### src/rtl/sdram_pkg.sv
// Shared SDRAM definitions: command encodings, arbiter states and the default refresh interval.
package sdram_pkg;

  localparam int REF_PERIOD_DEF = 390;

  // Command encoding is {cs_n, ras_n, cas_n, we_n}
  localparam logic [3:0] CMD_NOP  = 4'b0111;
  localparam logic [3:0] CMD_PRE  = 4'b0010;
  localparam logic [3:0] CMD_AREF = 4'b0001;
  localparam logic [3:0] CMD_ACT  = 4'b0011;
  localparam logic [3:0] CMD_WR   = 4'b0100;
  localparam logic [3:0] CMD_RD   = 4'b0101;
  localparam logic [3:0] CMD_MRS  = 4'b0000;

  typedef enum logic [2:0] {
    ST_INIT,
    ST_IDLE,
    ST_AREF,
    ST_WRITE,
    ST_READ
  } state_t;

endpackage

### src/rtl/sdram_ref_timer.sv
// Free-running refresh interval counter with a sticky refresh-pending flag.
module sdram_ref_timer
  import sdram_pkg::*;
#(
  parameter int REF_PERIOD = REF_PERIOD_DEF
) (
  input  logic clk,
  input  logic rst,
  input  logic enable,
  input  logic clr,
  output logic pending
);

  localparam int CW = (REF_PERIOD > 1) ? $clog2(REF_PERIOD) : 1;
  localparam logic [CW-1:0] LAST = CW'(REF_PERIOD - 1);

  logic [CW-1:0] cnt;
  logic          wrap;

  assign wrap = enable && (cnt == LAST);

  always_ff @(posedge clk or posedge rst) begin
    if (rst) begin
      cnt <= '0;
    end else if (!enable || wrap) begin
      cnt <= '0;
    end else begin
      cnt <= cnt + 1'b1;
    end
  end

  // A wrap landing on the same edge as the clear wins, so no refresh is ever dropped.
  always_ff @(posedge clk or posedge rst) begin
    if (rst) begin
      pending <= 1'b0;
    end else if (wrap) begin
      pending <= 1'b1;
    end else if (clr) begin
      pending <= 1'b0;
    end
  end

endmodule

### src/rtl/sdram_arbit.sv
// SDRAM command arbiter: sequences init, periodic auto-refresh and round-robin write/read grants.
module sdram_arbit
  import sdram_pkg::*;
#(
  parameter int REF_PERIOD = REF_PERIOD_DEF,
  parameter int ADDR_W     = 13
) (
  input  logic              clk,
  input  logic              rst,
  input  logic              init_end,
  input  logic [3:0]        init_cmd,
  input  logic [ADDR_W-1:0] init_addr,
  output logic              aref_en,
  input  logic              aref_end,
  input  logic [3:0]        aref_cmd,
  input  logic [ADDR_W-1:0] aref_addr,
  input  logic              wr_req,
  output logic              wr_en,
  input  logic              wr_end,
  input  logic [3:0]        wr_cmd,
  input  logic [ADDR_W-1:0] wr_addr,
  input  logic [1:0]        wr_ba,
  input  logic              rd_req,
  output logic              rd_en,
  input  logic              rd_end,
  input  logic [3:0]        rd_cmd,
  input  logic [ADDR_W-1:0] rd_addr,
  input  logic [1:0]        rd_ba,
  output logic              ref_break,
  output logic              sdram_cke,
  output logic [3:0]        sdram_cmd,
  output logic [ADDR_W-1:0] sdram_addr,
  output logic [1:0]        sdram_ba
);

  state_t state, next_state;
  logic   pending;
  logic   last_wr;
  logic   go_aref, go_write, go_read;

  sdram_ref_timer #(.REF_PERIOD(REF_PERIOD)) u_ref_timer (
    .clk     (clk),
    .rst     (rst),
    .enable  (state != ST_INIT),
    .clr     (go_aref),
    .pending (pending)
  );

  always_ff @(posedge clk or posedge rst) begin
    if (rst) begin
      state <= ST_INIT;
    end else begin
      state <= next_state;
    end
  end

  // Refresh beats any request; simultaneous requests alternate against last_wr.
  always_comb begin
    next_state = state;
    unique case (state)
      ST_INIT:  if (init_end) next_state = ST_IDLE;
      ST_IDLE: begin
        if (pending)                 next_state = ST_AREF;
        else if (wr_req && rd_req)   next_state = last_wr ? ST_READ : ST_WRITE;
        else if (wr_req)             next_state = ST_WRITE;
        else if (rd_req)             next_state = ST_READ;
      end
      ST_AREF:  if (aref_end) next_state = ST_IDLE;
      ST_WRITE: if (wr_end)   next_state = ST_IDLE;
      ST_READ:  if (rd_end)   next_state = ST_IDLE;
      default:  next_state = ST_INIT;
    endcase
  end

  assign go_aref  = (state == ST_IDLE) && (next_state == ST_AREF);
  assign go_write = (state == ST_IDLE) && (next_state == ST_WRITE);
  assign go_read  = (state == ST_IDLE) && (next_state == ST_READ);

  always_ff @(posedge clk or posedge rst) begin
    if (rst) begin
      last_wr   <= 1'b0;
      aref_en   <= 1'b0;
      wr_en     <= 1'b0;
      rd_en     <= 1'b0;
      sdram_cke <= 1'b0;
    end else begin
      aref_en   <= go_aref;
      wr_en     <= go_write;
      rd_en     <= go_read;
      sdram_cke <= 1'b1;
      if (go_write) last_wr <= 1'b1;
      else if (go_read) last_wr <= 1'b0;
    end
  end

  assign ref_break = pending && ((state == ST_WRITE) || (state == ST_READ));

  // Reset gates the bus directly so it reads NOP the instant rst rises, not at the next edge.
  always_comb begin
    sdram_cmd  = CMD_NOP;
    sdram_addr = '0;
    sdram_ba   = 2'b00;
    if (!rst) begin
      unique case (state)
        ST_INIT: begin
          sdram_cmd  = init_cmd;
          sdram_addr = init_addr;
        end
        ST_AREF: begin
          sdram_cmd  = aref_cmd;
          sdram_addr = aref_addr;
        end
        ST_WRITE: begin
          sdram_cmd  = wr_cmd;
          sdram_addr = wr_addr;
          sdram_ba   = wr_ba;
        end
        ST_READ: begin
          sdram_cmd  = rd_cmd;
          sdram_addr = rd_addr;
          sdram_ba   = rd_ba;
        end
        default: begin
          sdram_cmd  = CMD_NOP;
          sdram_addr = '0;
          sdram_ba   = 2'b00;
        end
      endcase
    end
  end

endmodule

### config.mk
export PLATFORM = ihp-sg13g2
export DESIGN_NAME = sdram_arbit
export DESIGN_NICKNAME = d
export VERILOG_FILES = /design/src/rtl/sdram_pkg.sv /design/src/rtl/sdram_ref_timer.sv /design/src/rtl/sdram_arbit.sv
export SDC_FILE = /design/constraint.sdc
export NUM_CORES = 1
export LEC_CHECK = 0
export BUFFER_PORTS_ARGS = -buffer_cell sg13g2_buf_2
export CAP_MARGIN = 20
export CORE_MARGIN = 25
export CORE_UTILIZATION = 40
export CTS_CLUSTER_DIAMETER = 150
export DETAILED_ROUTE_END_ITERATION = 10
export PLACE_DENSITY_LB_ADDON = 0.1
export SYNTH_ARGS = -nofsm -noshare
export SYNTH_HDL_FRONTEND = slang
export SYNTH_SLANG_ARGS = --single-unit
### constraint.sdc
create_clock -name clk -period 2.67 [get_ports clk]
set_input_delay 0.267 -clock clk [delete_from_list [all_inputs] [get_ports clk]]
set_output_delay 0.267 -clock clk [all_outputs]
set_load 0.1 [all_outputs]
After elaboration in Yosys (flattened, before gate mapping)
Index checks and enable logic that the tools add are counted.
- bits in registers: 18
- bits of input ports: 80
- output and inout port bits: 24
- logic and storage cells: 51
- add/subtract/negate cells: 1
- eq/ne operators: 8
- multiplexer cells: 21
- reductions and logical operators: 13
- operators by type and width (cell ; number):
    case mux 13 bit (4 select lines) ; 1
    two-way mux 3 bit ; 9
    case mux 4 bit (4 select lines) ; 1
    case mux 3 bit (5 select lines) ; 1
    two-way mux 13 bit ; 1
    == test 3 x 2 -> 1 bit, second input constant ; 4
    adder 9 x 1 -> 9 bit, second input constant ; 1
    == test 9 bit, second input constant ; 1
    two-way mux 9 bit ; 1
    == test 3 bit, second input constant ; 2
    logical AND 1 bit ; 6
    two-way mux 1 bit ; 4
    two-way mux 4 bit ; 1
    case mux 2 bit (2 select lines) ; 1
    nonzero test 2 bit ; 2
    == test 3 x 1 -> 1 bit, second input constant ; 1
    zero test 3 bit ; 1
    nonzero test 3 bit ; 1
    logical OR 1 bit ; 2
    two-way mux 2 bit ; 1
    zero test 1 bit ; 1

Logic depth before layout (Yosys ltp)
Gate-level depths: netlist of the first run.
- depth after elaboration: 9
- mapped depth: 6
- gate-level depth less buffers: 4

Modules after synthesis
A second synthesis of the first run with hierarchy kept.
- cells, all modules: 188
- area, all modules: 2627.8 µm²
- modules (own cells, without submodules) (module ; times used ; cells each ; area each (µm²) ; sequential area each (µm²)):
    sdram_arbit ; 1 ; 138 ; 1715.2 ; 391.9
    sdram_ref_timer ; 1 ; 50 ; 912.6 ; 489.9

Worst setup path before layout of the first run
Ideal clock, no wire load.
- kind: register to output
- start point: reg state[2]
- end point: out sdram_cmd[0]
- data arrival time: 1.317 ns
- required time: 2.403 ns
- path slack: 1.086 ns
- cell stages (with the launch flop): 6
- path buffers: 2
- cell sequence: dfrbpq_1 -> buf_2 -> buf_2 -> or2_1 -> a21oi_1 -> o21ai_1
- longest elaborated chain between the ends: 3
- elaborated cells on any way between the ends: 6
- classes of those cells: 3 x eq/ne; 2 x mux; 1 x reduce/logical
- RTL lines (what ; line ; text):
    start, declared ; sdram_arbit.sv:36 ; state_t state, next_state;
    start signal, assigned ; sdram_arbit.sv:53 ; state <= next_state;
    == test 3 bit (tied with other cells) ; sdram_arbit.sv:104 ; unique case (state)
    case mux 4 bit (4 select lines) * ; sdram_arbit.sv:104 ;
    two-way mux 4 bit * ; sdram_arbit.sv:103 ; if (!rst) begin
    end, declared ; sdram_arbit.sv:31 ; output logic [3:0] sdram_cmd,
Mark *: on every way between the ends. The rest lies on a longest branch, timed or not.

Worst setup path in the final report of the first run
- start point: reg state[0]
- end point: out sdram_addr[2]
- longest elaborated chain between the ends: 3
- elaborated cells on any way between the ends: 6
- classes of those cells: 3 x eq/ne; 2 x mux; 1 x reduce/logical
- RTL lines (what ; line ; text):
    == test 3 bit (tied with other cells) ; sdram_arbit.sv:104 ;
    case mux 13 bit (4 select lines) * ; sdram_arbit.sv:104 ;
    two-way mux 13 bit * ; sdram_arbit.sv:103 ;
    end, declared ; sdram_arbit.sv:32 ; output logic [ADDR_W-1:0] sdram_addr,
Marks and branches as above.

==> results of run 1 <==
==> sequential cells by signal, summed over array words and instances, names as in the netlist <==
| register | count |
|---|---|
| sdram_cke | 1 |
| wr_en | 1 |
| u_ref_timer.pending | 1 |
| last_wr | 1 |
| aref_en | 1 |
| u_ref_timer.cnt | 9 |
| rd_en | 1 |
| state | 3 |
==> cells in the mapped netlist, drive strengths merged, types with 5 or more instances <==
cell type   n  area share, %
a21oi      23            7.5
o21ai       9            2.9
buf        16            6.6
nor3        8            2.9
and2        5            1.6
nor2       32            8.5
nor2b       6            2.0
nand2       6            1.6
a221oi     14            7.3
xor2        6            3.1
nand3b     29             13
dfrbpq     18             32
inv         7            1.4
==> metrics by stage <==
| step | std cells | instance area [µm²] | util (%) | total power [mW] | setup WS (ns) |
|---|---|---|---|---|---|
| floorplan | 202 | 2776 | - | 1.310 | 1.086 |
| finish | 318 | 3770 | 57.53 | 1.627 | 0.8809 |
| global placement | 311 | 3687 | 56.26 | 1.488 | 1.140 |
| CTS | 318 | 3770 | 57.53 | 1.634 | 0.8580 |
| detailed placement | 311 | 3687 | 56.26 | 1.499 | 1.079 |
| global route | 318 | 3770 | 57.53 | 1.725 | 0.7385 |
==> tightest hold or removal path: cells and delay by family <==
family / cells / cell delay (ns)
simple gates: 1 / 0.04
buf+inv: 1 / 0.06
compound gates: 1 / 0.05
==> power groups by stage <==
stage / combinational (mW) / clock, mW / sequential (mW)
final: 1.01 / 0.133 / 0.482
after global placement: 1.00 / 0 / 0.485
after CTS: 1.01 / 0.136 / 0.484
after floorplan: 0.800 / 0 / 0.510
after detailed placement: 1.01 / 0 / 0.487
after global routing: 1.09 / 0.148 / 0.488
==> metal layers <==
layer	track usage, %	vias up	part of all wire [%]
Metal1	-	967	-
Metal2	15.96	792	54
Metal3	10.36	34	44
Metal4	0	2	1.1
Metal5	0	-	0.081
==> cell families (layout without fill, tap and decap cells) <==
family,Yosys count,after routing,share of synthesized area (%)
and+or+nand+nor,100,100,35.17
AOI/OAI and AO/OA,50,50,19.34
buffers and inverters,23,139,7.974
DFF,18,18,31.77
xor gates and xnor gates,8,8,4.183
muxes,2,2,1.307
other,1,1,0.2615
==> worst paths after layout <==
kind / start / to / slack [ns] / depth (start not counted)
min in group asynchronous: rst / state[0] / 0.59 / 3
max reg2reg: state[2] / u_ref_timer.cnt[3] / 1.56 / 5
max in group asynchronous: rst / sdram_cke / 1.80 / 4
min: aref_end / state[0] / 0.30 / 3
max: state[0] / sdram_addr[2] / 0.88 / 7
min reg2reg: u_ref_timer.cnt[0] / u_ref_timer.cnt[0] / 0.33 / 1
==> area by class of cell <==
class                   instances  area [µm²]  area share (%)
inverters                       7       38.10           1.011
clock buffers                   5       72.58           1.925
multi-input cells             160        1666           44.18
flip-flops and latches         18       881.8           23.39
clock inverters                 2       10.89          0.2887
repair buffers                125        1094           29.02
tie cells                       1       7.258          0.1925
==> cell usage in the layout (no fill, tap or decap), types with 3 or more instances in the layout <==
cell type	n
nand2b_1	3
o21ai_1	9
nand3_1	4
buf_2	103
inv_1	9
nand3b_1	29
nor2_1	31
dfrbpq_1	18
and2_1	5
buf_1	22
a22oi_1	4
nor2b_1	6
nor3_1	7
buf_4	5
nand2_1	6
xor2_1	6
a21oi_1	23
a221oi_1	14
==> key figures, run 1 <==
Status
  • Status: finished clean

Global route
  • Overall Global Routing Usage: approximately 6.4%
  • GRT overflow: 0
  • Initial antenna violation count: 0
  • Global-route wire length before repair: 12,540 µm
  • Largest net degree at the start of global routing: 9
  • Vias in the first global route: around 1,900

Setup path
  • Most frequent CP cell: buf_1
  • CP delay by family, top: buffers and inverters
  • Critical Path Source Type: flop
  • Critical path class: reg -> out
  • Cell breakdown of the critical path: nand2b_2, nor2_2, buf_1, buf_1, a221oi_1, nor2_1, buf_2
  • Crit-path max FO: 8
  • Slowest CP cell: dfrbpq_1
  • Largest stage delay on the critical path: 0.28 ns
  • CP bufs+invs: 3
  • Worst path required time: 2.40 ns
  • Worst setup EP type: primary output
  • Signal arrival time at the worst endpoint: 1.52 ns

Synthesis
  • Post-synthesis cell type count: 29
  • Main synth FF type: dfrbpq_1
  • Post-Syn Area: 2776 µm²
  • Flops & latches, synth: 18
  • Gate Count Post-Synth: just over 200
  • Register area share after synthesis: 31.77%
  • Ys Warns: 1
  • Syn_area_per_cell: 13.74 µm²
  • Syn nets: approximately 280

Pwr
  • Flop pwr share: 29.7%
  • Sw frac: 48.68%
  • Pwr/cell area: 431.5 nW/µm²
  • Combinational power share: approximately 62%
  • Net Sw Power: about 0.79 mW
  • Clock group share of total power: under 10%
  • Max VDD drop: 5.254 mV
  • Cell Int Power: 0.8348 mW
  • Leakage: roughly 190 nW

Clock tree
  • CTS buffer count: 5
  • Post-CTS resize count: 0
  • H-tree depth: 2
  • Clock Tree Buf Depth: 2
  • # clock sinks: 18
  • Setup Fix Bufs, Post-CTS: 0
  • Clock tree from TritonCTS: done
  • Number of hold buffers added after cts: 0
  • Clock-pin slew on the worst setup and hold paths: 0.04 ns
  • CTS root buf: buf_4
  • Worst-Skew Late Latency: 0.19 ns

Finish
  • Antenna cells: 0
  • # fillers: about 380
  • Layout cell share with drive strength beyond 1: 34.91%
  • Final Net Count: 398
  • Area growth from synthesis to layout: 35.82%

Timing
  • FMAX: 559.0 MHz
  • RSZ-0062 raised after global routing: false
  • Worst slew margin: 90.51%
  • Final Hold Viols: 0
  • Final Cycle Share: 67.01%
  • WHS: 0.2968 ns
  • Endpoints failing setup: 0
  • Setup_tns: 0 ns
  • Clock Skews: 0.004853 ns
  • Min cycle time layout: 1.789 ns
  • Max Slew Vio Count: 0
  • Worst-Margin Slew: between 0.2 and 0.25 ns
  • Max-fanout violation count: 0

Drt
  • Detail Route Antenna Nets: 0
  • Via density: about 5.6
  • DRT iter0 DRCs: ~130
  • Metal2 WL: 4688 µm
  • Metal3 WL post-DR: 3829 µm
  • Via count: 1,795
  • DRT Wirelength: 8623 µm
  • Drt pass-1 iters: 4
  • WL/cell: 27.12 µm
  • # DRC: 0
  • WL Metal4: 98 µm

Floorplan
  • Chip width: ~130 µm
  • Die Y: 133.3 µm
  • Die area: between 15,000 and 20,000 µm²
  • Initial core utilization: 42.36%
  • Top Ports: roughly 100
  • # Taps: 0
  • FP Rows: 21
  • Core Box Area: 6554 µm²

Job
  • Max-cap viol count: 0

Placed design
  • Dpl hpwl: about 7400 µm
  • Port Buffers: 103
  • Final Wtd Congestion: 0.5905

Min path
  • HP Class: in -> reg
Power figures use the tool's default switching activity.
==> run 2: changes to the inputs <==
==> constraint.sdc (replaced) <==
create_clock -name clk -period 1.7 [get_ports clk]
set_input_delay 0.17 -clock clk [delete_from_list [all_inputs] [get_ports clk]]
set_output_delay 0.17 -clock clk [all_outputs]
set_load 0.1 [all_outputs]
==> run 2 against run 1 <==
Global-route usage about the same. Largest power group unchanged. Power is 65% higher. Worst hold slack got worse by 0.088 ns. Critical path depth unchanged. Critical path type unchanged. Critical endpoint is now sdram_addr[9]. Sequential power increased by 59%.
==> key figures, run 2 (synthesized netlist as in run 1, its figures left out) <==
Status
  • Status: finished clean (unchanged)

Timing
  • Max Slew Vio Count: 0 (unchanged)
  • RSZ-0062 raised after global routing: false (unchanged)
  • Setup_tns: 0 ns (unchanged)
  • Min cycle time layout: about 1.6 ns
  • Max-fanout violation count: 0 (unchanged)
  • Setup ws final: 0.1468 ns (was 0.8809 ns)
  • Worst slew margin: 90.72% (was 90.51%)
  • Final Cycle Share: 91.36%
  • Clock Skews: 0.002961 ns (was 0.004853 ns)
  • FMAX: 643.8 MHz
  • Final Hold Viols: 0 (unchanged)
  • Worst-Margin Slew: 0.2327 ns (was 0.2379 ns)
  • Endpoints failing setup: 0 (unchanged)

Drt
  • WL/cell: 27.30 µm (was 27.12 µm)
  • DRT iter0 DRCs: 114 (was 131)
  • Via density: 5.679 (was 5.645)
  • Detail Route Antenna Nets: 0 (unchanged)
  • DRT Wirelength: 8681 µm (was 8623 µm)
  • Via count: 1,806 (was 1,795)
  • Drt pass-1 iters: 4 (unchanged)
  • # DRC: 0 (unchanged)

Clock tree
  • CTS root buf: buf_4 (unchanged)
  • Post-CTS resize count: 0 (unchanged)
  • Worst-Skew Late Latency: 0.18 ns (was 0.19 ns)
  • Number of hold buffers added after cts: 0 (unchanged)
  • Clock Tree Buf Depth: 2 (unchanged)
  • # clock sinks: 18 (unchanged)
  • H-tree depth: 2 (unchanged)
  • Clock-pin slew on the worst setup and hold paths: 0.04 ns (about the same)
  • Setup Fix Bufs, Post-CTS: 0 (unchanged)
  • Clock tree from TritonCTS: done (unchanged)
  • CTS buffer count: 5 (unchanged)

Finish
  • Area growth from synthesis to layout: 41.37% (was 35.82%)
  • Final Net Count: 398 (unchanged)
  • Core Util, Final: 59.88% (was 57.53%)
  • Largest regs: u_ref_timer.cnt x9, state x3 (unchanged)
  • Multi-input gate area: 1666 µm² (unchanged)
  • Largest register FFs: 9 (unchanged)
  • # fillers: 387 (was 377)
  • Commonest non-fill, non-tap cells in the layout: buf_2, nor2_1, nand3b_1, a21oi_1, buf_1 (unchanged)
  • Layout cell share with drive strength beyond 1: 35.22% (was 34.91%)
  • Most common cell after layout, fill and taps aside: buf_2 (unchanged)
  • Most flop-heavy register: u_ref_timer.cnt (unchanged)
  • Antenna cells: 0 (unchanged)
  • Post-route cell area: 3925 µm² (was 3770 µm²)
  • Sequential cell area: 881.8 µm² (unchanged)

Global route
  • Vias in the first global route: 1,875 (was 1,855)
  • Initial antenna violation count: 0 (unchanged)
  • GRT overflow: 0 (unchanged)
  • Overall Global Routing Usage: 6.451% (was 6.423%)
  • Global-route wire length before repair: 12,660 µm (was 12,540 µm)
  • Largest net degree at the start of global routing: 9 (unchanged)

Floorplan
  • Die Y: 133.3 µm (unchanged)
  • Core Box Area: 6554 µm² (unchanged)
  • Top Ports: 104 (unchanged)
  • Die area: 17,770 µm² (unchanged)
  • Chip width: 133.3 µm (unchanged)
  • Initial core utilization: 42.36% (unchanged)
  • FP Rows: 21 (unchanged)
  • # Taps: 0 (unchanged)

Placed design
  • Port Buffers: 103 (unchanged)
  • Worst slack, placed: 0.3554 ns (was 1.079 ns)
  • Dpl hpwl: 7448 µm (was 7361 µm)
  • Cell Area, Placed: 3841 µm² (was 3687 µm²)
  • Final Wtd Congestion: 0.5877 (was 0.5905)

Setup path
  • Critical Path Source Type: flop (unchanged)
  • Reg2reg end: u_ref_timer.cnt[2] (was u_ref_timer.cnt[3])
  • Worst setup EP type: primary output (unchanged)
  • R2R setup slack: 0.45 ns (was 1.56 ns)
  • Signal arrival time at the worst endpoint: 1.38 ns (was 1.52 ns)
  • Reg2Reg Depth: 6 (was 5)
  • Crit path from: state[1] (was state[0])
  • Critical path class: reg -> out (unchanged)
  • Reg-to-Reg Start: state[0] (was state[2])
  • Worst Setup EP: sdram_addr[9] (was sdram_addr[2])
  • Crit-path max FO: 8 (unchanged)
  • Worst path required time: 1.53 ns (was 2.40 ns)

Min path
  • Worst hold start: aref_end (unchanged)
  • HP Class: in -> reg (unchanged)

Pwr
  • Max VDD drop: 3.700 mV (was 5.254 mV)
  • Pwr/cell area: 682.9 nW/µm² (was 431.5 nW/µm²)
  • Overall Power: 2.680 mW (was 1.627 mW)
  • Leakage: 185.1 nW (was 193.0 nW)

Job
  • Max-cap viol count: 0 (unchanged)
run 2: cell count changes in the layout (fill, tap and decap cells not counted):
cell	delta
buf_2	-8
buf_16	+1
buf_8	+8
buf_1	-1
run 2: final cells by class:
class                   count  area share [%]
multi-input cells         160           42.44
repair buffers            125           31.81
flip-flops and latches     18           22.47
clock buffers               5           1.849
inverters                   7          0.9709
clock inverters             2          0.2774
tie cells                   1          0.1849
run 2: worst max-delay path, cell delays in order (launching register included):
cell      delay, ns
dfrbpq_1       0.24
buf_1          0.19
buf_1          0.18
nand3b_1       0.11
a21oi_1        0.10
a221oi_1       0.06
nor2_1         0.17
buf_16         0.14
run 2: metal layers:
layer / up-vias / GRT usage, % / wire, µm
Metal1: 969 / - / -
Metal5: - / 0 / 0
Metal3: 24 / 10.76 / 3933
Metal2: 813 / 15.57 / 4690
Metal4: 0 / 0 / 58
run 2: where the power goes:
group	switching [mW]	internal [mW]
Clock	0.0974	0.111
Combinational	1.09	0.611
Sequential	0.0660	0.699
Total	1.26	1.42
run 2: metrics by stage:
step | hold WS (ns) | cells
6_report | 0.2085 | 318
5_1_grt | 0.2215 | 318
2_1_floorplan | 0.2897 | 202
3_5_place_dp | 0.3178 | 311
3_3_place_gp | 0.3100 | 311
4_1_cts | 0.2043 | 318
run 2: worst min path at each step:
stage	to	slack, ns	depth (start not counted)
final	state[0]	0.21	3
after global routing	state[0]	0.22	3
after CTS	state[0]	0.20	3
after detailed placement	last_wr	0.32	2
after global placement	last_wr	0.31	2
after floorplan	last_wr	0.29	2
==> run 3: changes to the inputs <==
--- a/config.mk
+++ b/config.mk
@@ -12,6 +12,7 @@
 export CTS_CLUSTER_DIAMETER = 150
 export DETAILED_ROUTE_END_ITERATION = 10
 export PLACE_DENSITY_LB_ADDON = 0.1
+export REMOVE_ABC_BUFFERS = 1
 export SYNTH_ARGS = -nofsm -noshare
 export SYNTH_HDL_FRONTEND = slang
 export SYNTH_SLANG_ARGS = --single-unit
==> run 3 against run 2 <==
Die area did not move. Sequential power fell by 0.5%. Largest cell class unchanged. Global-route usage rose by 0.18 points. Core utilization rose by 2.6 points. Cell area rose by 4.3%. Critical path type unchanged. Largest power group unchanged. Clock skew up 0.0013 ns. Sequential share of layout area fell by 0.94 points. Fmax grew 0.45%. Critical path depth increased by 1. First-iteration DRC count decreased by 19%.
==> key figures, run 3 (synthesized netlist as in run 1, its figures left out) <==
Timing
  • Endpoints failing setup: 0 (unchanged)
  • Setup ws final: 0.1538 ns (was 0.1468 ns)
  • Max-fanout violation count: 0 (unchanged)
  • Worst slew margin: 87.50% (was 90.72%)
  • FMAX: 646.8 MHz (was 643.8 MHz)
  • Clock Skews: 0.004285 ns (was 0.002961 ns)
  • Setup_tns: 0 ns (unchanged)
  • Worst-Margin Slew: 0.3135 ns (was 0.2327 ns)
  • Final Hold Viols: 0 (unchanged)
  • Min cycle time layout: 1.546 ns (was 1.553 ns)
  • RSZ-0062 raised after global routing: false (unchanged)
  • Final Cycle Share: 90.95% (was 91.36%)
  • Max Slew Vio Count: 0 (unchanged)

Setup path
  • Worst path required time: 1.53 ns (about the same)
  • Largest stage delay on the critical path: 0.25 ns (was 0.24 ns)
  • Slowest CP cell: dfrbpq_1 (unchanged)
  • Crit-path max FO: 7 (was 8)
  • Worst setup EP type: primary output (unchanged)
  • Most frequent CP cell: buf_2 (was buf_1)
  • Cell breakdown of the critical path: buf_2, buf_2, buf_1, nand3b_1, a21oi_1, a221oi_1, nor2_1, buf_16 (was buf_1, buf_1, nand3b_1, a21oi_1, a221oi_1, nor2_1, buf_16)
  • Critical path class: reg -> out (unchanged)
  • Critical Path Source Type: flop (unchanged)
  • Signal arrival time at the worst endpoint: 1.38 ns (about the same)
  • CP delay by family, top: buffers and inverters (unchanged)
  • CP bufs+invs: 4 (was 3)

Finish
  • Sequential cell area: 881.8 µm² (unchanged)
  • # fillers: 366 (was 387)
  • Most common cell after layout, fill and taps aside: buf_2 (unchanged)
  • Most flop-heavy register: u_ref_timer.cnt (unchanged)
  • Commonest non-fill, non-tap cells in the layout: buf_2, nor2_1, nand3b_1, a21oi_1, buf_1 (unchanged)
  • Antenna cells: 0 (unchanged)
  • Post-route cell area: 4095 µm² (was 3925 µm²)
  • Core Util, Final: 62.49% (was 59.88%)
  • Largest register FFs: 9 (unchanged)
  • Layout cell share with drive strength beyond 1: 35.63% (was 35.22%)
  • Final Net Count: 400 (was 398)
  • Largest regs: u_ref_timer.cnt x9, state x3 (unchanged)
  • Area growth from synthesis to layout: 47.52% (was 41.37%)
  • Multi-input gate area: 1666 µm² (unchanged)

Placed design
  • Cell Area, Placed: 4012 µm² (was 3841 µm²)
  • Worst slack, placed: 0.3556 ns (was 0.3554 ns)
  • Port Buffers: 103 (unchanged)
  • Final Wtd Congestion: 0.5997 (was 0.5877)
  • Dpl hpwl: 7621 µm (was 7448 µm)

Drt
  • # DRC: 0 (unchanged)
  • Via density: 5.547 (was 5.679)
  • Drt pass-1 iters: 4 (unchanged)
  • Detail Route Antenna Nets: 0 (unchanged)
  • Via count: 1,775 (was 1,806)
  • WL/cell: 27.71 µm (was 27.30 µm)
  • DRT iter0 DRCs: 92 (was 114)
  • DRT Wirelength: 8868 µm (was 8681 µm)

Global route
  • Largest net degree at the start of global routing: 9 (unchanged)
  • GRT overflow: 0 (unchanged)
  • Overall Global Routing Usage: 6.627% (was 6.451%)
  • Global-route wire length before repair: 12,930 µm (was 12,660 µm)
  • Initial antenna violation count: 0 (unchanged)
  • Vias in the first global route: 1,873 (was 1,875)

Pwr
  • Leakage: 180.9 nW (was 185.1 nW)
  • Overall Power: 2.831 mW (was 2.680 mW)
  • Sw frac: 45.43% (was 46.93%)
  • Max VDD drop: 6.644 mV (was 3.700 mV)
  • Flop pwr share: 26.9% (was 28.6%)
  • Combinational power share: 66.0% (was 63.7%)
  • Pwr/cell area: 691.3 nW/µm² (was 682.9 nW/µm²)
  • Net Sw Power: 1.286 mW (was 1.258 mW)
  • Cell Int Power: 1.545 mW (was 1.422 mW)
  • Clock group share of total power: 7.2% (was 7.8%)

Floorplan
  • Core Box Area: 6554 µm² (unchanged)
  • Top Ports: 104 (unchanged)
  • Initial core utilization: 42.36% (unchanged)
  • Chip width: 133.3 µm (unchanged)
  • Die Y: 133.3 µm (unchanged)
  • Die area: 17,770 µm² (unchanged)
  • # Taps: 0 (unchanged)
  • FP Rows: 21 (unchanged)

Clock tree
  • Setup Fix Bufs, Post-CTS: 0 (unchanged)
  • Number of hold buffers added after cts: 0 (unchanged)
  • Clock-pin slew on the worst setup and hold paths: 0.04 ns (about the same)
  • CTS buffer count: 5 (unchanged)
  • CTS root buf: buf_4 (unchanged)
  • Clock tree from TritonCTS: done (unchanged)
  • Post-CTS resize count: 0 (unchanged)
  • Worst-Skew Late Latency: 0.18 ns (about the same)
  • H-tree depth: 2 (unchanged)
  • Clock Tree Buf Depth: 2 (unchanged)
  • # clock sinks: 18 (unchanged)

Min path
  • HP Class: in -> reg (unchanged)

Status
  • Status: finished clean (unchanged)

Job
  • Max-cap viol count: 0 (unchanged)
==> run 3: cell count changes in the layout (fill, tap and decap cells not counted), sizes merged <==
cell / delta
buf: +2
==> run 3: worst paths after layout <==
path,endpoint,startpoint,cells past startpoint,slack (ns)
worst max register to register,u_ref_timer.cnt[7],state[1],5,0.54
worst min register to register,last_wr,last_wr,2,0.32
max in group asynchronous,sdram_cke,rst,3,1.02
worst max-delay path,sdram_addr[12],state[2],8,0.15
min in group asynchronous,state[0],rst,2,0.40
worst min-delay path,state[0],aref_end,3,0.22
==> run 3: area by class of cell <==
type | count | area share (%)
Multi-Input combinational cell | 160 | 40.67
Timing Repair Buffer | 127 | 34.65
Sequential cell | 18 | 21.53
Clock buffer | 5 | 1.772
Inverter | 7 | 0.9304
Clock inverter | 2 | 0.2658
Tie cell | 1 | 0.1772
==> run 3: metal layers <==
metal | wire length [µm] | track usage, % | vias up
Metal1 | - | - | 970
Metal2 | 4727 | 16.04 | 788
Metal3 | 4097 | 11.02 | 17
Metal4 | 42 | 0 | 0
Metal5 | 0 | 0 | -
==> run 3: worst min-delay path: stages <==
cell and delay, ns:
buf_2 0.06, o21ai_1 0.06, nand3_1 0.05
==> run 3: power by group through the flow <==
stage / sequential [mW] / clock, mW / combinational, mW
finish: 0.761 / 0.203 / 1.87
global route: 0.769 / 0.224 / 1.99
global placement: 0.763 / 0 / 1.85
floorplan: 0.895 / 0 / 1.04
detailed placement: 0.765 / 0 / 1.87
CTS: 0.760 / 0.210 / 1.87
==> run 3: per-stage QoR <==
step,instances,hold WS (ns)
finish,320,0.2191
global route,320,0.2256
CTS,320,0.2207
detailed placement,313,0.3149
global placement,313,0.3098
floorplan,186,0.2897
